### config.mk
export PLATFORM = ihp-sg13g2
export DESIGN_NAME = interrupt_sequencer_flat
export DESIGN_NICKNAME = d
export VERILOG_FILES = /design/src/rtl/interrupt_sequencer_pkg.sv /design/src/rtl/interrupt_sequencer_if.sv /design/src/rtl/interrupt_sequencer_request_latch.sv /design/src/rtl/interrupt_sequencer.sv /design/src/flat_wrapper.sv
export SDC_FILE = /design/constraint.sdc
export NUM_CORES = 1
export LEC_CHECK = 0
export BUFFER_PORTS_ARGS = -buffer_cell sg13g2_buf_4
export CAP_MARGIN = 20
export CORE_AREA = 25 25 88 91
export CTS_CLUSTER_DIAMETER = 120
export DETAILED_ROUTE_END_ITERATION = 12
export DIE_AREA = 0 0 113 116
export SETUP_SLACK_MARGIN = 0.02
export SYNTH_ARGS = -nofsm -noshare
export SYNTH_HDL_FRONTEND = slang
export SYNTH_HIERARCHICAL = 1
export SYNTH_SLANG_ARGS = --single-unit
### constraint.sdc
create_clock -name clk -period 1.6 [get_ports clk]
set_input_delay 0 -clock clk [delete_from_list [all_inputs] [get_ports clk]]
set_output_delay 0 -clock clk [all_outputs]
set_load 0.05 [all_outputs]
### src/rtl/interrupt_sequencer_pkg.sv
// Shared types and micro-op encodings for the interrupt sequencer.
// The OP_* values must track the Decode control-unit opcode table.
package int_pkg;

    typedef enum logic [2:0] {
        ST_IDLE       = 3'd0,
        ST_DRAIN      = 3'd1,
        ST_PUSH_PC_H  = 3'd2,
        ST_PUSH_PC_L  = 3'd3,
        ST_PUSH_FLAGS = 3'd4,
        ST_VECTOR     = 3'd5,
        ST_SETTLE     = 3'd6
    } state_t;

    localparam logic [15:0] OP_NOP        = 16'h0000;
    localparam logic [15:0] OP_PUSH_PC_H  = 16'hE001;
    localparam logic [15:0] OP_PUSH_PC_L  = 16'hE002;
    localparam logic [15:0] OP_PUSH_FLAGS = 16'hE003;

    typedef struct packed {
        logic pc_enb;
        logic f_d_enb;
        logic inject_valid;
        logic vector_sel;
        logic int_ack;
    } ctrl_t;

    localparam ctrl_t CTRL_IDLE = '{pc_enb: 1'b1, f_d_enb: 1'b1, inject_valid: 1'b0,
                                    vector_sel: 1'b0, int_ack: 1'b0};

    function automatic ctrl_t decode_ctrl(input state_t s);
        ctrl_t c;
        c = CTRL_IDLE;
        case (s)
            ST_DRAIN: begin
                c.pc_enb  = 1'b0;
                c.f_d_enb = 1'b0;
            end
            ST_PUSH_PC_H, ST_PUSH_PC_L, ST_PUSH_FLAGS: begin
                c.pc_enb       = 1'b0;
                c.f_d_enb      = 1'b0;
                c.inject_valid = 1'b1;
            end
            ST_VECTOR: begin
                c.f_d_enb    = 1'b0;
                c.vector_sel = 1'b1;
            end
            ST_SETTLE: c.int_ack = 1'b1;
            default:   c = CTRL_IDLE;
        endcase
        return c;
    endfunction

    function automatic logic [15:0] op_for_state(input state_t s);
        case (s)
            ST_PUSH_PC_H:  return OP_PUSH_PC_H;
            ST_PUSH_PC_L:  return OP_PUSH_PC_L;
            ST_PUSH_FLAGS: return OP_PUSH_FLAGS;
            default:       return OP_NOP;
        endcase
    endfunction

endpackage

### src/rtl/interrupt_sequencer_if.sv
// Request inputs and fetch-side control outputs of the interrupt sequencer.
interface interrupt_sequencer_if #(
    parameter int W = 16
);
    logic         interrupt;
    logic         int_enable;
    logic         hazard_stall;
    logic         branch_pending;
    logic         rti_done;
    logic         pc_enb;
    logic         f_d_enb;
    logic         inject_valid;
    logic [W-1:0] inject_instr;
    logic         vector_sel;
    logic         int_ack;
    logic         busy;
    logic [2:0]   state_dbg;

    modport master (
        input  interrupt, int_enable, hazard_stall, branch_pending, rti_done,
        output pc_enb, f_d_enb, inject_valid, inject_instr, vector_sel,
               int_ack, busy, state_dbg
    );

    modport slave (
        output interrupt, int_enable, hazard_stall, branch_pending, rti_done,
        input  pc_enb, f_d_enb, inject_valid, inject_instr, vector_sel,
               int_ack, busy, state_dbg
    );
endinterface

### src/rtl/interrupt_sequencer_request_latch.sv
// Edge detection, one-deep pending request and in-service tracking;
// produces the accept strobe consumed by the sequencer FSM.
module int_request_latch (
    input  logic clk,
    input  logic rst,
    input  logic interrupt,
    input  logic int_enable,
    input  logic hazard_stall,
    input  logic rti_done,
    input  logic idle,
    output logic accept
);
    logic int_prev_q, int_prev_d;
    logic pending_q, pending_d;
    logic in_service_q, in_service_d;
    logic edge_det;

    always_comb begin
        edge_det   = interrupt & ~int_prev_q;
        int_prev_d = interrupt;
        // An RTI retiring this cycle blocks a new accept until the flag has dropped.
        accept = idle & (pending_q | edge_det) & int_enable & ~in_service_q
                 & ~hazard_stall & ~rti_done;
        pending_d    = accept ? 1'b0 : (pending_q | edge_det);
        in_service_d = accept ? 1'b1 : (rti_done ? 1'b0 : in_service_q);
    end

    always_ff @(posedge clk or negedge rst) begin
        if (!rst) begin
            int_prev_q   <= 1'b0;
            pending_q    <= 1'b0;
            in_service_q <= 1'b0;
        end else begin
            int_prev_q   <= int_prev_d;
            pending_q    <= pending_d;
            in_service_q <= in_service_d;
        end
    end
endmodule

### src/rtl/interrupt_sequencer.sv
// Freezes fetch on an accepted interrupt, drains the pipe, injects three
// push micro-ops into Decode and then steers Fetch to the interrupt vector.
module interrupt_sequencer
    import int_pkg::*;
#(
    parameter int W            = 16,
    parameter int DRAIN_CYCLES = 3,
    parameter int CNT_W        = 2
) (
    input  logic                  clk,
    input  logic                  rst,
    interrupt_sequencer_if.master bus
);
    localparam logic [CNT_W-1:0] CNT_LOAD = CNT_W'(DRAIN_CYCLES - 1);

    state_t           state_q, state_d;
    logic [CNT_W-1:0] cnt_q, cnt_d;
    ctrl_t            ctrl_q, ctrl_d;
    logic [W-1:0]     instr_q, instr_d;
    logic             accept;

    int_request_latch u_req (
        .clk          (clk),
        .rst          (rst),
        .interrupt    (bus.interrupt),
        .int_enable   (bus.int_enable),
        .hazard_stall (bus.hazard_stall),
        .rti_done     (bus.rti_done),
        .idle         (state_q == ST_IDLE),
        .accept       (accept)
    );

    always_comb begin
        state_d = state_q;
        cnt_d   = cnt_q;
        case (state_q)
            ST_IDLE: begin
                if (accept) begin
                    state_d = ST_DRAIN;
                    cnt_d   = CNT_LOAD;
                end
            end
            ST_DRAIN: begin
                // A branch or flush in Execute restarts the quiet window.
                if (bus.branch_pending) begin
                    cnt_d = CNT_LOAD;
                end else if (cnt_q == '0) begin
                    state_d = ST_PUSH_PC_H;
                end else begin
                    cnt_d = cnt_q - CNT_W'(1);
                end
            end
            ST_PUSH_PC_H:  state_d = ST_PUSH_PC_L;
            ST_PUSH_PC_L:  state_d = ST_PUSH_FLAGS;
            ST_PUSH_FLAGS: state_d = ST_VECTOR;
            ST_VECTOR:     state_d = ST_SETTLE;
            ST_SETTLE:     state_d = ST_IDLE;
            default:       state_d = ST_IDLE;
        endcase
        // Outputs are registered from the next state so they line up with state_q.
        ctrl_d  = decode_ctrl(state_d);
        instr_d = W'(op_for_state(state_d));
    end

    always_ff @(posedge clk or negedge rst) begin
        if (!rst) begin
            state_q <= ST_IDLE;
            cnt_q   <= '0;
            ctrl_q  <= CTRL_IDLE;
            instr_q <= W'(OP_NOP);
        end else begin
            state_q <= state_d;
            cnt_q   <= cnt_d;
            ctrl_q  <= ctrl_d;
            instr_q <= instr_d;
        end
    end

    assign bus.pc_enb       = ctrl_q.pc_enb;
    assign bus.f_d_enb      = ctrl_q.f_d_enb;
    assign bus.inject_valid = ctrl_q.inject_valid;
    assign bus.vector_sel   = ctrl_q.vector_sel;
    assign bus.int_ack      = ctrl_q.int_ack;
    assign bus.inject_instr = instr_q;
    assign bus.busy         = (state_q != ST_IDLE);
    assign bus.state_dbg    = state_q;
endmodule

### src/flat_wrapper.sv
// flat-port wrapper written by rule: the top's interface ports become plain ports
module interrupt_sequencer_flat import int_pkg::*;
#(
    parameter int W            = 16,
    parameter int DRAIN_CYCLES = 3,
    parameter int CNT_W        = 2
)
  (clk, rst, bus_interrupt, bus_int_enable, bus_hazard_stall, bus_branch_pending, bus_rti_done, bus_pc_enb, bus_f_d_enb, bus_inject_valid, bus_inject_instr, bus_vector_sel, bus_int_ack, bus_busy, bus_state_dbg);
  interrupt_sequencer_if #(.W(W)) bus_i ();
  input  logic clk;
  input  logic rst;
  input wire logic [$bits(bus_i.interrupt)-1:0] bus_interrupt;
  input wire logic [$bits(bus_i.int_enable)-1:0] bus_int_enable;
  input wire logic [$bits(bus_i.hazard_stall)-1:0] bus_hazard_stall;
  input wire logic [$bits(bus_i.branch_pending)-1:0] bus_branch_pending;
  input wire logic [$bits(bus_i.rti_done)-1:0] bus_rti_done;
  output wire logic [$bits(bus_i.pc_enb)-1:0] bus_pc_enb;
  output wire logic [$bits(bus_i.f_d_enb)-1:0] bus_f_d_enb;
  output wire logic [$bits(bus_i.inject_valid)-1:0] bus_inject_valid;
  output wire logic [$bits(bus_i.inject_instr)-1:0] bus_inject_instr;
  output wire logic [$bits(bus_i.vector_sel)-1:0] bus_vector_sel;
  output wire logic [$bits(bus_i.int_ack)-1:0] bus_int_ack;
  output wire logic [$bits(bus_i.busy)-1:0] bus_busy;
  output wire logic [$bits(bus_i.state_dbg)-1:0] bus_state_dbg;
  assign bus_i.interrupt = bus_interrupt;
  assign bus_i.int_enable = bus_int_enable;
  assign bus_i.hazard_stall = bus_hazard_stall;
  assign bus_i.branch_pending = bus_branch_pending;
  assign bus_i.rti_done = bus_rti_done;
  assign bus_pc_enb = bus_i.pc_enb;
  assign bus_f_d_enb = bus_i.f_d_enb;
  assign bus_inject_valid = bus_i.inject_valid;
  assign bus_inject_instr = bus_i.inject_instr;
  assign bus_vector_sel = bus_i.vector_sel;
  assign bus_int_ack = bus_i.int_ack;
  assign bus_busy = bus_i.busy;
  assign bus_state_dbg = bus_i.state_dbg;
  interrupt_sequencer #(.W(W), .DRAIN_CYCLES(DRAIN_CYCLES), .CNT_W(CNT_W)) u_core (.clk(clk), .rst(rst), .bus(bus_i));
endmodule
== Yosys cells after proc, flatten, opt, wreduce, memory -nomap -nowiden ==
Index checks and enable logic that the tools add are counted.
W data, S select, Z words.

* Register bits after elaboration: 29
* Output and inout port bits: 25
* Logic and storage cells: 62

* Add/sub/neg operators: 1
* Equality and inequality tests: 13
* Mux-type cells: 17
* Bitwise logic cells: 11
* Reduce and logical (&&, ||, !) cells: 9

{| class="wikitable"
|+ Operators with widths
! kind !! count
|-
| $pmux W16 S3 || 1
|-
| $pmux W3 S6 || 1
|-
| $eq A3 B3 Y1 const B || 5
|-
| $eq A3 B2 Y1 const B || 4
|-
| $mux W3 || 3
|-
| $mux W1 || 8
|-
| $and A1 B1 Y1 || 6
|-
| $eq A3 B1 Y1 const B || 2
|-
| $mux W2 || 3
|-
| $reduce_or A5 Y1 || 1
|-
| $not A1 Y1 || 4
|-
| $pmux W2 S2 || 1
|-
| $reduce_bool A2 Y1 || 2
|-
| $reduce_or A4 Y1 || 1
|-
| $logic_not A3 Y1 || 1
|-
| $ne A3 B3 Y1 const B || 1
|-
| $reduce_and A3 Y1 || 1
|-
| $reduce_bool A3 Y1 || 1
|-
| $reduce_or A3 Y1 || 1
|-
| $logic_not A2 Y1 || 1
|-
| $ne A2 B1 Y1 const B || 1
|-
| $sub A2 B1 Y2 const B || 1
|-
| $or A1 B1 Y1 || 1
|}

== Logic depth before layout (Yosys ltp) ==
Gate-level depths: netlist of the first run.

* Word-level depth: 13
* Mapped depth: 10
* Gate-level depth less buffers: 9

== Hierarchy ==
Netlist of the first run, hierarchy kept.

{| class="wikitable"
|+ Modules (own cells, without submodules)
! module !! times used !! cells each !! area an instance (um2) !! sequential area each (um2)
|-
| interrupt_sequencer || 1 || 67 || 1,081.3 || 587.9
|-
| int_request_latch || 1 || 13 || 246.8 || 147.0
|}

== Worst setup path after synthesis of the first run ==
No wires, ideal clock.

* Kind: flip-flop to flip-flop
* Start: register u_core.state_q[0], in the netlist u_core/bus.state_dbg[0]
* End: register u_core.cnt_q[0]
* Arrival time: 1.526 ns
* Slack: -0.045 ns
* Stages on the path, launching flop included: 11
* Path through: dfrbpq_1 buf_8 nor2_1 nand2b_1 inv_1 nand3b_1 nor3_2 nor2b_2 nor2_1 or2_1 a21o_1

* Longest elaborated chain between the ends: 8
* Elaborated cells between the ends (all ways): 12
* Those cells by class: eq/ne (3); mux (1); bitwise (5); reduce/logical (3)

{| class="wikitable"
|+ RTL lines
! item !! RTL line !! source
|-
| start: declaration || interrupt_sequencer.sv:16 || <nowiki>state_t state_q, state_d;</nowiki>
|-
| start signal: assignment || interrupt_sequencer.sv:72 || <nowiki>state_q <= state_d;</nowiki>
|-
| $logic_not A3 Y1 || interrupt_sequencer.sv:29 || <nowiki>.idle (state_q == ST_IDLE),</nowiki>
|-
| $and A1 B1 Y1 (3 in a row) || interrupt_sequencer_request_latch.sv:22 || <nowiki>accept = idle & (pending_q | edge_det) & int_enable & ~in_service_q</nowiki>
|-
| $and A1 B1 Y1 (2 in a row) || interrupt_sequencer_request_latch.sv:23 || <nowiki>& ~hazard_stall & ~rti_done;</nowiki>
|-
| via u_core.accept || interrupt_sequencer.sv:20 || <nowiki>logic accept;</nowiki>
|-
| $ne A2 B1 Y1 (no line) || -- ||
|-
| $reduce_and A3 Y1 (no line) || -- ||
|-
| end signal: assignment || interrupt_sequencer.sv:73 || <nowiki>cnt_q <= cnt_d;</nowiki>
|-
| end: declaration || interrupt_sequencer.sv:17 || <nowiki>logic [CNT_W-1:0] cnt_q, cnt_d;</nowiki>
|}

The timed path passes the listed nets, and every way through them passes these cells.
A chain may end at the register's enable or synchronous reset.

== Final worst setup path of the first run ==
Ends and elaborated chain as after synthesis.

==> PnR_summary.wiki, run 1 <==
{| class="wikitable"
! Metric !! Value
|-
| Fraction of post-synthesis cell area in the top cell type by area || 55.3%
|-
| Avg Synthesized Cell Area || 16.6 um2
|-
| Area delta synth->final || 27.7%
|-
| H-tree level count || 2
|-
| Highest fanout seen on the critical path || 7
|-
| Startpoint of the tightest hold check path || bus_branch_pending
|-
| WHS || 0.0478 ns
|-
| Overall via count from detail_route || 515
|-
| CP startpoint kind || flop
|-
| Wire length of the first global-routing pass || 3920 um
|-
| Final-stage net count || 116
|-
| Final setup margin || 0.315 ns
|-
| Total iterations of the first detailed-routing run || 2
|-
| Routed via count divided by cell count || 4.68
|-
| Routability cong. || 0.511
|-
| Proportion of synthesized chip area in sequential cells || 55.3%
|-
| Root buffer selected by CTS || buf_2
|-
| Overall die width || 113 um
|-
| Cell count after synthesis || 80
|-
| Buffer levels on the longest clock path || 2
|-
| TritonCTS clock tree || built
|-
| Final routed DRC violation total || 0
|-
| Run status || finished, final reports clean
|-
| Instance count along the most critical hold path || 3
|-
| Critical path required time || 1.66 ns
|-
| Leading cell type by number of instances after synthesis || dfrbpq_1
|-
| Reg2reg path depth || 9
|-
| Number of tap cells added at floorplan || 0
|-
| Die Y || 116 um
|-
| Cell variety after synth || 22
|-
| Overall die area || 13,100 um2
|-
| Post-synthesis register bit count || 15
|-
| Headroom to the max-slew limit || 92.3%
|-
| Worst endpoint data arrival time || 1.35 ns
|-
| Critical path endpoint category || flop
|-
| Quantity of I/O buffers inserted on ports || 20
|-
| Setup slack on the worst flop-to-flop path || 0.32 ns
|-
| Power density cells || 948 nW/um2
|-
| Total clock buffers created by CTS || 5
|-
| Clk_skew || 0.00931 ns
|-
| Commonest cells in the synthesized netlist || 15 x dfrbpq_1, 14 x buf_1, 7 x inv_1, 7 x nor2_1
|-
| CTS sink count || 15
|-
| Core Area || 4010 um2
|-
| Path class of the lowest-slack min-delay path || input pin to flop
|-
| Worst hold endpoint || u_core/cnt_q[1]
|-
| Insertion delay of the later-clocked pin in the worst-skew pair || 0.18 ns
|-
| Layout cell share with drive strength beyond 1 || 28.2%
|-
| N_diodes || 0
|-
| Category of the most critical setup path || flop to flop
|-
| Largest net degree at the start of global routing || 9
|-
| Slew @ Worst Pin || 0.192 ns
|-
| Total global-route track usage || 2.81%
|-
| LEAKAGE || 153 nW
|-
| Post-route fraction of the period consumed by the critical path || 80.3%
|-
| Clock transition at the registers of the reported paths || 0.05 ns
|-
| WL/cell || 23.2 um
|-
| DRC violation total after the first TritonRoute iteration || 15
|-
| Vias in the first global route || 574
|-
| Pins Over Slew Limit || 0
|-
| Number of top-level pins || 32
|-
| Pins over their fanout limit || 0
|-
| Total area of sequential cells || 738 um2
|-
| Detailed Route WL || 2550 um
|-
| Most common flop cell mapped by yosys || dfrbpq_1
|-
| Pre-CTS setup slack || 0.325 ns
|-
| Upper clock frequency limit || 778 MHz
|-
| R2R Path End || u_core/cnt_q[0]
|-
| Startpoint of the most critical register-to-register path || u_core/bus.state_dbg[0]
|-
| Post-route ant nets || 0
|-
| Netlist area before placement || 1330 um2
|-
| Detailed-placement wirelength estimate || 2120 um
|-
| Maximum vdd drop || 4.57 mV
|-
| Synth top area cells || dfrbpq_1 55%, buf_1 7.7%, nor2_1 3.8%
|-
| Area used by multi-input combinational logic || 399 um2
|-
| Filler Cell Count || 260
|-
| Overflow left after global routing || 0
|-
| Initial core utilization || 33.1%
|-
| Count of yosys warnings during synthesis || 5
|-
| Total non-filler cell area in the finished layout || 1700 um2
|-
| RSZ-0062 raised after global routing || false
|-
| Count of endpoints failing setup in the final report || 0
|-
| Initial antenna violation count || 0
|-
| Post-placement cell area || 1580 um2
|-
| Time the final worst path needs with I/O delays and setup || 1.28 ns
|-
| Most area-hungry cell type in the Yosys netlist || dfrbpq_1
|-
| Number of maximum-capacitance constraint violations || 0
|-
| Number of hold violations in the final report || 0
|-
| Site Rows || 17
|-
| Sum Neg Setup Slack || 0 ns
|}
area by class of cell:
type / count / area share (%)
sequential: 15 / 43.5
multi-input combinational: 41 / 23.5
clock inverter: 1 / 0.321
timing repair buffer: 28 / 22.1
clock buffer: 7 / 3.53
inverter: 7 / 2.25
tie: 11 / 4.71
per-stage QoR:
step                util [%]  power, mW  instances
floorplan                  -       1.27         90
global placement        39.5       1.45         99
detailed placement      39.5       1.46         99
CTS                     42.3       1.63        110
global route            42.3       1.70        110
finish                  42.3       1.61        110
repair_timing:
| item | CTS | global route |
|---|---|---|
| endpoints found under the hold margin | 4 | 0 |
| setup buffers | 0 | 0 |
| gates resized for setup | 0 | 0 |
| hold buffers | 3 | 0 |
kinds of logic after synthesis:
| family | synth area share, % |
|---|---|
| flip-flops | 55.3 |
| AND/OR/NAND/NOR | 22.3 |
| other | 0.546 |
| AO/OA/AOI/OAI | 7.78 |
| buffers and inverters | 14.1 |
flip-flops by register name, summed over array words and instances, names as in the netlist:
name,count
u_core/u_req/int_prev_q,1
u_core/bus.state_dbg,3
u_core/u_req/in_service_q,1
u_core/bus.f_d_enb,1
u_core/bus.int_ack,1
u_core/bus.inject_instr,3
u_core/bus.pc_enb,1
u_core/cnt_q,2
u_core/bus.vector_sel,1
u_core/u_req/pending_q,1
power breakdown:
group | internal (mW) | switching, mW
clock network | 0.0775 | 0.0845
registers | 0.689 | 0.0583
logic | 0.267 | 0.432
critical path, cell delays in order (launching register included):
cell and delay [ns]:
dfrbpq_2 0.22, nor2_1 0.14, nand2b_1 0.11, inv_1 0.04, nand3b_1 0.12, nor3_2 0.10
nor2b_2 0.16, nor2_1 0.05, or2_1 0.12, a21o_1 0.12
worst max-delay path by stage:
stage | startpoint | endpoint | slack (ns) | cells after the start
2_1_floorplan | u_core/bus.state_dbg[0] | u_core/cnt_q[0] | 0.05 | 10
3_3_place_gp | u_core/bus.state_dbg[0] | u_core/cnt_q[0] | 0.34 | 9
3_5_place_dp | u_core/bus.state_dbg[0] | u_core/cnt_q[0] | 0.32 | 9
4_1_cts | u_core/bus.state_dbg[0] | u_core/cnt_q[0] | 0.32 | 9
5_1_grt | u_core/bus.state_dbg[0] | u_core/cnt_q[0] | 0.18 | 9
6_report | u_core/bus.state_dbg[0] | u_core/cnt_q[0] | 0.32 | 9
cells in the final DEF (no fill, tap or decap):
master         Yosys  final
buf_4              0     20
dfrbpq_1          15     13
tielo              1     11
inv_1              7      8
buf_1             14      7
nor2_1             7      7
buf_2              0      5
nor2b_1            5      5
nand2b_1           5      5
dlygate4sd3_1      0      3
a21oi_1            3      3
and2_1             3      3
a21o_1             3      3
o21ai_1            3      3
nor3_2             2      2
or2_1              2      2
dfrbpq_2           0      2
nor3_1             1      1
or3_2              1      1
nand3_1            1      1
nand2_1            1      1
a22oi_1            1      1
nor4_1             1      1
nand3b_1           1      1
nor2b_2            1      1
routing by layer:
metal   vias to the layer above  routed length (um)  track usage [%]  share of wire (%)
Metal1                      298                   -                -                  -
Metal2                      217                1290             6.43                 51
Metal3                        0                1250             4.93                 49
Metal4                        0                   0                0                  0
Metal5                        -                   0                0                  0
No activity file was read; power rests on OpenSTA's default activity.
==> inputs of run 2 (changes only) <==
--- a/config.mk
+++ b/config.mk
@@ -5,6 +5,7 @@
 export SDC_FILE = /design/constraint.sdc
 export NUM_CORES = 1
 export LEC_CHECK = 0
+export ABC_AREA = 1
 export BUFFER_PORTS_ARGS = -buffer_cell sg13g2_buf_4
 export CAP_MARGIN = 20
 export CORE_AREA = 25 25 88 91
==> constraint.sdc (replaced) <==
create_clock -name clk -period 1.25 [get_ports clk]
set_input_delay 0 -clock clk [delete_from_list [all_inputs] [get_ports clk]]
set_output_delay 0 -clock clk [all_outputs]
set_load 0.05 [all_outputs]
==> run 2 against run 1 <==
  * First-iteration DRC count increased by 110%
  * Sequential power increased by 31%
  * Register-to-register slack got worse by 0.18 ns
  * Hold slack got worse by 0.0098 ns
  * Routed wire length increased by 4.0%
  * Cell count increased by 9.1%
  * Design area increased by 2.2%
  * Setup slack got worse by 0.18 ns
  * Power increased by 30%
  * Area after synthesis decreased by 0.41%
  * Clock power increased by 12%
==> PnR_summary.wiki, run 2 <==
{| class="wikitable"
! Metric !! Value
|-
| Metal2 Usage GRT || 7.03% (+0.60 points)
|-
| Number of top-level pins || 32 (unchanged)
|-
| Clk_skew || 0.00292 ns (-0.00639 ns)
|-
| Quantity of I/O buffers inserted on ports || 20 (unchanged)
|-
| Total global-route track usage || 2.89% (+0.078 points)
|-
| Pre-CTS setup slack || 0.136 ns (-0.189 ns)
|-
| Cell variety after synth || 19 (-14%)
|-
| Headroom to the max-slew limit || 91.9% (-0.48 points)
|-
| CP startpoint kind || flop
|-
| Path class of the lowest-slack min-delay path || input pin to flop
|-
| WHS || 0.0380 ns (-0.00976 ns)
|-
| Routed via count divided by cell count || 4.83 (+3.1%)
|-
| Leading cell type in the layout, fill and taps excluded || buf_4
|-
| Layout cell share with drive strength beyond 1 || 33.3% (+5.2 points)
|-
| Fraction of post-synthesis cell area in the top cell type by area || 55.6% (+0.23 points)
|-
| Initial antenna violation count || 0 (unchanged)
|-
| Leading cell type by number of instances after synthesis || dfrbpq_1
|-
| Count of endpoints failing setup in the final report || 0 (unchanged)
|-
| Final routed DRC violation total || 0 (unchanged)
|-
| Crit path depth || 10 (+1)
|-
| Total iterations of the first detailed-routing run || 2 (unchanged)
|-
| Pins Over Slew Limit || 0 (unchanged)
|-
| Critical path required time || 1.31 ns (-0.35 ns)
|-
| Number of buffer and inverter stages on the critical path || 2 (+1)
|-
| Combinational cell fraction of total power || 44.2% (+0.7 points)
|-
| Pins over their fanout limit || 0 (unchanged)
|-
| Number of hold violations in the final report || 0 (unchanged)
|-
| Most common flop cell mapped by yosys || dfrbpq_1
|-
| Number of maximum-capacitance constraint violations || 0 (unchanged)
|-
| Switching Share || 36.7% (+1.0 points)
|-
| Vias in the first global route || 557 (-3.0%)
|-
| Core Area || 4010 um2 (unchanged)
|-
| Delay of the slowest critical-path stage || 0.21 ns (about the same)
|-
| CTS sink count || 15 (unchanged)
|-
| CTS-repair resized insts || 0 (unchanged)
|-
| Overflow left after global routing || 0 (unchanged)
|-
| Filler Cell Count || 251 (-3.5%)
|-
| Commonest cells after routing, fill and taps aside || 20 x buf_4, 14 x inv_1, 12 x nand2_1, 12 x dfrbpq_1, 11 x tielo
|-
| Overall die width || 113 um (unchanged)
|-
| H-tree level count || 2 (unchanged)
|-
| Die Y || 116 um (unchanged)
|-
| Worst endpoint data arrival time || 1.17 ns (-0.18 ns)
|-
| Slowest cell on crit path || dfrbpq_2
|-
| LEAKAGE || 153 nW (about the same)
|-
| Metal3 usage || 4.73% (-0.20 points)
|-
| Time the final worst path needs with I/O delays and setup || 1.11 ns (-0.172 ns)
|-
| Area delta synth->final || 31.1%
|-
| Count of yosys warnings during synthesis || 5 (unchanged)
|-
| Routability cong. || 0.520 (+1.7%)
|-
| N_diodes || 0 (unchanged)
|-
| Wire length of the first global-routing pass || 3840 um (-2.0%)
|-
| Synth top area cells || dfrbpq_1 56%, buf_1 7.7%, nand2_1 7.1%
|-
| Site Rows || 17 (unchanged)
|-
| DRC violation total after the first TritonRoute iteration || 32 (+17)
|-
| Final setup margin || 0.138 ns (-0.178 ns)
|-
| Slew @ Worst Pin || 0.204 ns (+0.0120 ns)
|-
| Overall via count from detail_route || 579 (+12%)
|-
| Commonest cells in the synthesized netlist || 15 x dfrbpq_1, 14 x buf_1, 13 x inv_1, 13 x nand2_1
|-
| RSZ-0062 raised after global routing || false
|-
| Power density cells || 1200 nW/um2 (+27%)
|-
| Detailed-placement wirelength estimate || 2180 um (+2.5%)
|-
| Post-route ant nets || 0 (unchanged)
|-
| Category of the most critical setup path || flop to flop
|-
| Critical path endpoint category || flop
|-
| Proportion of synthesized chip area in sequential cells || 55.6% (+0.23 points)
|-
| Proportion of power drawn by the clock network || 8.7% (-1.4 points)
|-
| GRT Metal4 Usage || 0% (unchanged)
|-
| Highest fanout seen on the critical path || 5 (-2)
|-
| Cell count after synthesis || 88 (+10%)
|-
| Overall die area || 13,100 um2 (unchanged)
|-
| Insertion delay of the later-clocked pin in the worst-skew pair || 0.17 ns (about the same)
|-
| Most area-hungry cell type in the Yosys netlist || dfrbpq_1
|-
| Run status || finished, final reports clean
|-
| Avg Synthesized Cell Area || 15.0 um2 (-9.5%)
|-
| Largest net degree at the start of global routing || 8 (-1)
|-
| Post-route fraction of the period consumed by the critical path || 89.0% (+8.7 points)
|-
| Final-stage net count || 128 (+10%)
|-
| Number of tap cells added at floorplan || 0 (unchanged)
|-
| Internal portion of total power || 1.32 mW (+27%)
|-
| Switching power total || 765 uW (+33%)
|-
| Maximum vdd drop || 8.30 mV (+82%)
|-
| Total non-filler cell area in the finished layout || 1730 um2 (+2.2%)
|-
| WL/cell || 22.1 um (-4.7%)
|-
| Busiest layer in global routing || Metal2
|-
| Post-synthesis register bit count || 15 (unchanged)
|-
| Initial core utilization || 33.0% (-0.14 points)
|-
| Final core utilization || 43.3% (+0.95 points)
|-
| Reg2reg path depth || 10 (+1)
|-
| Cell family with the largest share of critical-path delay || simple AND/OR/NAND/NOR gates
|-
| Sequential group share of total power || 47.1% (+0.6 points)
|-
| Post-placement cell area || 1610 um2 (+1.6%)
|-
| Sum Neg Setup Slack || 0 ns (unchanged)
|-
| Detailed Route WL || 2650 um (+4.0%)
|-
| Instance count along the most critical hold path || 3 (unchanged)
|-
| Cells traversed along the worst timing path || nor2_2, nand2_2, inv_1, nor2b_2, nand3_1, inv_1, nand3_1, nand2_2, nand2_1, nand2_1
|-
| Upper clock frequency limit || 899 MHz (+15%)
|-
| TritonCTS clock tree || built
|-
| Clock transition at the registers of the reported paths || 0.05 ns (about the same)
|-
| Netlist area before placement || 1320 um2 (-0.41%)
|-
| Root buffer selected by CTS || buf_2
|-
| Buffer levels on the longest clock path || 2 (unchanged)
|-
| Total clock buffers created by CTS || 5 (unchanged)
|}
run 2: stage by stage:
step / power [mW] / cells
6_report: 2.08 / 120
5_1_grt: 2.20 / 120
4_1_cts: 2.07 / 114
3_5_place_dp: 1.88 / 106
3_3_place_gp: 1.87 / 106
2_1_floorplan: 1.59 / 98
run 2: final timing paths:
check / startpoint / endpoint / slack [ns]
hold / removal: bus_rti_done / u_core/u_req/pending_q / 0.04
min in group asynchronous: rst / u_core/bus.inject_instr[0] / 0.39
setup reg to reg: u_core/bus.state_dbg[0] / u_core/cnt_q[1] / 0.14
setup / recovery: u_core/bus.state_dbg[0] / u_core/cnt_q[1] / 0.14
hold reg to reg: u_core/bus.state_dbg[1] / u_core/bus.int_ack / 0.30
max in group asynchronous: rst / u_core/u_req/pending_q / 0.59
run 2: cells by family (layout without fill, tap and decap cells):
kind of cell           Yosys count  in the layout  synth area share, %
AOI/OAI and AO/OA                3              3                 2.19
and+or+nand+nor                 39             39                 26.5
buffers and inverters           30             52                 15.2
DFF                             15             15                 55.6
other                            1             11                0.549
run 2: final cells by class:
| type | count | area (um2) | area share [%] |
|---|---|---|---|
| Clock buffer | 5 | 45.4 | 2.62 |
| Clock inverter | 1 | 5.44 | 0.314 |
| Inverter | 16 | 99.8 | 5.75 |
| Multi-Input combinational cell | 42 | 383 | 22.1 |
| Sequential cell | 15 | 740 | 42.7 |
| Tie cell | 11 | 79.8 | 4.60 |
| Timing Repair Buffer | 30 | 381 | 22.0 |
run 2: power by group through the flow:
stage          Clock (mW)  Sequential (mW)  Combinational [mW]
3_5_place_dp            0             1.00               0.882
3_3_place_gp            0            0.994               0.874
5_1_grt             0.214            0.996               0.992
4_1_cts             0.191            0.994               0.887
6_report            0.182            0.981               0.920
2_1_floorplan           0             1.13               0.459
run 2: worst reg2reg max path, delay by kind of cell (launching register included):
family / cells / stage delay (ns)
flops: 1 / 0.21
simple gates: 8 / 0.69
buf+inv: 2 / 0.09
run 2: repair_timing:
action	CTS	global route
endpoints found under the setup margin	0	3
setup buffers	0	6
hold endpoints to repair	2	0
hold buffers	2	0
run 2: metal layers:
metal	up-vias	wire, um
Metal1	317	-
Metal2	258	1440
Metal3	4	1190
Metal4	0	14
Metal5	-	0
==> inputs of run 3 (changes only) <==
--- a/config.mk
+++ b/config.mk
@@ -12,7 +12,9 @@
 export CTS_CLUSTER_DIAMETER = 120
 export DETAILED_ROUTE_END_ITERATION = 12
 export DIE_AREA = 0 0 113 116
+export PLACE_DENSITY = 0.68
 export SETUP_SLACK_MARGIN = 0.02
+export SKIP_CTS_REPAIR_TIMING = 1
 export SYNTH_ARGS = -nofsm -noshare
 export SYNTH_HDL_FRONTEND = slang
 export SYNTH_HIERARCHICAL = 1
==> run 3 against run 2 <==
  * Routed wire length down 6.3%
  * Die area unchanged
  * Register-to-register slack about the same
  * Critical endpoint unchanged
  * Largest power group unchanged
  * Highest routed layer unchanged
==> PnR_summary.wiki, run 3 (synthesis results as in run 2) <==
{| class="wikitable"
! Metric !! Value
|-
| Post-placement cell area || 1600 um2 (-0.45%)
|-
| Initial core utilization || 33.0% (unchanged)
|-
| Switching Share || 36.8% (+0.038 points)
|-
| Switching power total || 766 uW (about the same)
|-
| Routability cong. || 0.538 (+3.5%)
|-
| Proportion of power drawn by the clock network || 10.0% (+1.3 points)
|-
| Run status || finished, final reports clean
|-
| Startpoint of the tightest hold check path || bus_rti_done
|-
| Final routed DRC violation total || 0 (unchanged)
|-
| DRC violation total after the first TritonRoute iteration || 24 (-25%)
|-
| RSZ-0062 raised after global routing || false
|-
| Final-stage net count || 121 (-5.5%)
|-
| Root buffer selected by CTS || buf_2
|-
| Path class of the lowest-slack min-delay path || input pin to flop
|-
| Sum Neg Setup Slack || 0 ns (unchanged)
|-
| Largest net degree at the start of global routing || 9 (+1)
|-
| Total area of sequential cells || 740 um2 (unchanged)
|-
| Total non-filler cell area in the finished layout || 1690 um2 (-2.6%)
|-
| Instance count along the most critical hold path || 3 (unchanged)
|-
| Count of endpoints failing setup in the final report || 0 (unchanged)
|-
| Area delta synth->final || 27.7%
|-
| Core Area || 4010 um2 (unchanged)
|-
| Worst hold endpoint || u_core/u_req/pending_q
|-
| Site Rows || 17 (unchanged)
|-
| Time the final worst path needs with I/O delays and setup || 1.11 ns (-0.00353 ns)
|-
| Overall die area || 13,100 um2 (unchanged)
|-
| Post-route ant nets || 0 (unchanged)
|-
| Number of tap cells added at floorplan || 0 (unchanged)
|-
| Vias in the first global route || 547 (-1.8%)
|-
| Total clock buffers created by CTS || 5 (unchanged)
|-
| Sequential group share of total power || 47.5% (+0.4 points)
|-
| WL/cell || 21.6 um (-2.3%)
|-
| Area used by multi-input combinational logic || 383 um2 (unchanged)
|-
| H-tree level count || 2 (unchanged)
|-
| Inst Count DP || 105 (-0.94%)
|-
| Startpoint of the most critical register-to-register path || u_core/bus.state_dbg[0]
|-
| Number of buffer and inverter stages on the critical path || 2 (unchanged)
|-
| Delay of the slowest critical-path stage || 0.23 ns (+0.02 ns)
|-
| Pins Over Slew Limit || 0 (unchanged)
|-
| Initial antenna violation count || 0 (unchanged)
|-
| Commonest cells after routing, fill and taps aside || 20 x buf_4, 14 x inv_1, 12 x nand2_1, 12 x dfrbpq_1, 11 x tielo
|-
| Total global-route track usage || 2.71% (-0.18 points)
|-
| Slowest cell on crit path || dfrbpq_2
|-
| Layout cell share with drive strength beyond 1 || 34.8% (+1.4 points)
|-
| Overall die width || 113 um (unchanged)
|-
| CP startpoint kind || flop
|-
| Critical path endpoint category || flop
|-
| Wire length of the first global-routing pass || 3660 um (-4.9%)
|-
| Headroom to the max-slew limit || 91.0% (-0.87 points)
|-
| Internal portion of total power || 1.32 mW (about the same)
|-
| Quantity of I/O buffers inserted on ports || 20 (unchanged)
|-
| Worst endpoint data arrival time || 1.18 ns (about the same)
|-
| Critical path required time || 1.32 ns (about the same)
|-
| Buffer levels on the longest clock path || 2 (unchanged)
|-
| Number of maximum-capacitance constraint violations || 0 (unchanged)
|-
| Die Y || 116 um (unchanged)
|-
| Reg2reg path depth || 10 (unchanged)
|-
| Leading cell type in the layout, fill and taps excluded || buf_4
|-
| Clock transition at the registers of the reported paths || 0.05 ns (about the same)
|-
| Insertion delay of the later-clocked pin in the worst-skew pair || 0.18 ns (about the same)
|-
| Clk_skew || 0.00878 ns (+0.00586 ns)
|-
| Routed via count divided by cell count || 4.74 (-1.8%)
|-
| Detailed-placement wirelength estimate || 2020 um (-7.0%)
|-
| Overall via count from detail_route || 545 (-5.9%)
|-
| Detailed Route WL || 2480 um (-6.3%)
|-
| LEAKAGE || 155 nW (+1.8%)
|-
| CTS sink count || 15 (unchanged)
|-
| Non-Filler Instances || 115 (-4.2%)
|-
| Overflow left after global routing || 0 (unchanged)
|-
| Pins over their fanout limit || 0 (unchanged)
|-
| Total iterations of the first detailed-routing run || 3 (+1)
|-
| Power density cells || 1230 nW/um2 (+2.6%)
|-
| Post-route fraction of the period consumed by the critical path || 88.7% (-0.28 points)
|-
| Slew @ Worst Pin || 0.226 ns (+0.0219 ns)
|-
| TritonCTS clock tree || built
|-
| Highest fanout seen on the critical path || 6 (+1)
|-
| Category of the most critical setup path || flop to flop
|-
| Overall power after layout || 2.08 mW (about the same)
|-
| R2R Path End || u_core/cnt_q[1]
|-
| WHS || 0.0243 ns (-0.0137 ns)
|-
| Number of hold violations in the final report || 0 (unchanged)
|-
| Filler Cell Count || 247 (-1.6%)
|-
| Cell family with the largest share of critical-path delay || simple AND/OR/NAND/NOR gates
|-
| Setup slack on the worst flop-to-flop path || 0.14 ns (about the same)
|-
| Upper clock frequency limit || 902 MHz (+0.32%)
|-
| Number of top-level pins || 32 (unchanged)
|-
| Cells traversed along the worst timing path || nor2_2, nand2_2, inv_1, nor2b_2, nand3_1, inv_1, nand3_1, nand2_2, nand2_1, nand2_1
|-
| Maximum vdd drop || 6.25 mV (-25%)
|-
| Combinational cell fraction of total power || 42.5% (-1.7 points)
|-
| N_diodes || 0 (unchanged)
|}
[run 3: changes by cell type in the layout (fill, tap and decap cells not counted), sizes merged]
cell,delta
buf,-4
dlygate4sd3,-1
[run 3: per-stage QoR]
stage	worst slack, ns	util (%)
floorplan	0.0222	-
global placement	0.176	39.9
detailed placement	0.148	39.9
CTS	0.131	41.5
global route	0.0264	42.1
finish	0.141	42.1
[run 3: layer usage]
metal | global-route usage [%] | vias up | wire (um)
Metal5 | 0 | - | 0
Metal4 | 0 | 0 | 4
Metal3 | 5.01 | 2 | 1300
Metal2 | 5.87 | 237 | 1170
Metal1 | - | 306 | -
[run 3: area by class of cell]
class / count / area share (%)
repair buffers: 23 / 19.0
clock inverters: 1 / 0.322
tie cells: 11 / 4.73
inverters: 16 / 5.91
flip-flops and latches: 15 / 43.8
multi-input cells: 42 / 22.7
clock buffers: 7 / 3.54
[run 3: how the worst max path moves through the flow]
stage / startpoint / to / slack [ns] / depth (start not counted)
after detailed placement: u_core/bus.state_dbg[1] / u_core/cnt_q[0] / 0.15 / 10
after floorplan: u_core/bus.state_dbg[1] / u_core/cnt_q[0] / 0.02 / 10
after CTS: u_core/bus.state_dbg[1] / u_core/cnt_q[1] / 0.13 / 10
after global routing: u_core/bus.state_dbg[0] / u_core/cnt_q[1] / 0.03 / 10
after global placement: u_core/bus.state_dbg[0] / u_core/cnt_q[1] / 0.18 / 10
final: u_core/bus.state_dbg[0] / u_core/cnt_q[1] / 0.14 / 10
[run 3: worst register-to-register path, stage delays in order (launching register included)]
cell and delay (ns):
dfrbpq_2 0.23, nor2_2 0.10, nand2_2 0.07, inv_1 0.03, nor2b_2 0.10, nand3_1 0.09
inv_1 0.06, nand3_1 0.15, nand2_2 0.07, nand2_1 0.06, nand2_1 0.04
[run 3: power by group through the flow]
stage | clock (mW) | combinational [mW] | sequential, mW
after floorplan | 0 | 0.459 | 1.13
after detailed placement | 0 | 0.880 | 1.00
after global routing | 0.236 | 0.950 | 1.00
after CTS | 0.216 | 0.889 | 0.990
after global placement | 0 | 0.878 | 0.995
final | 0.208 | 0.886 | 0.989
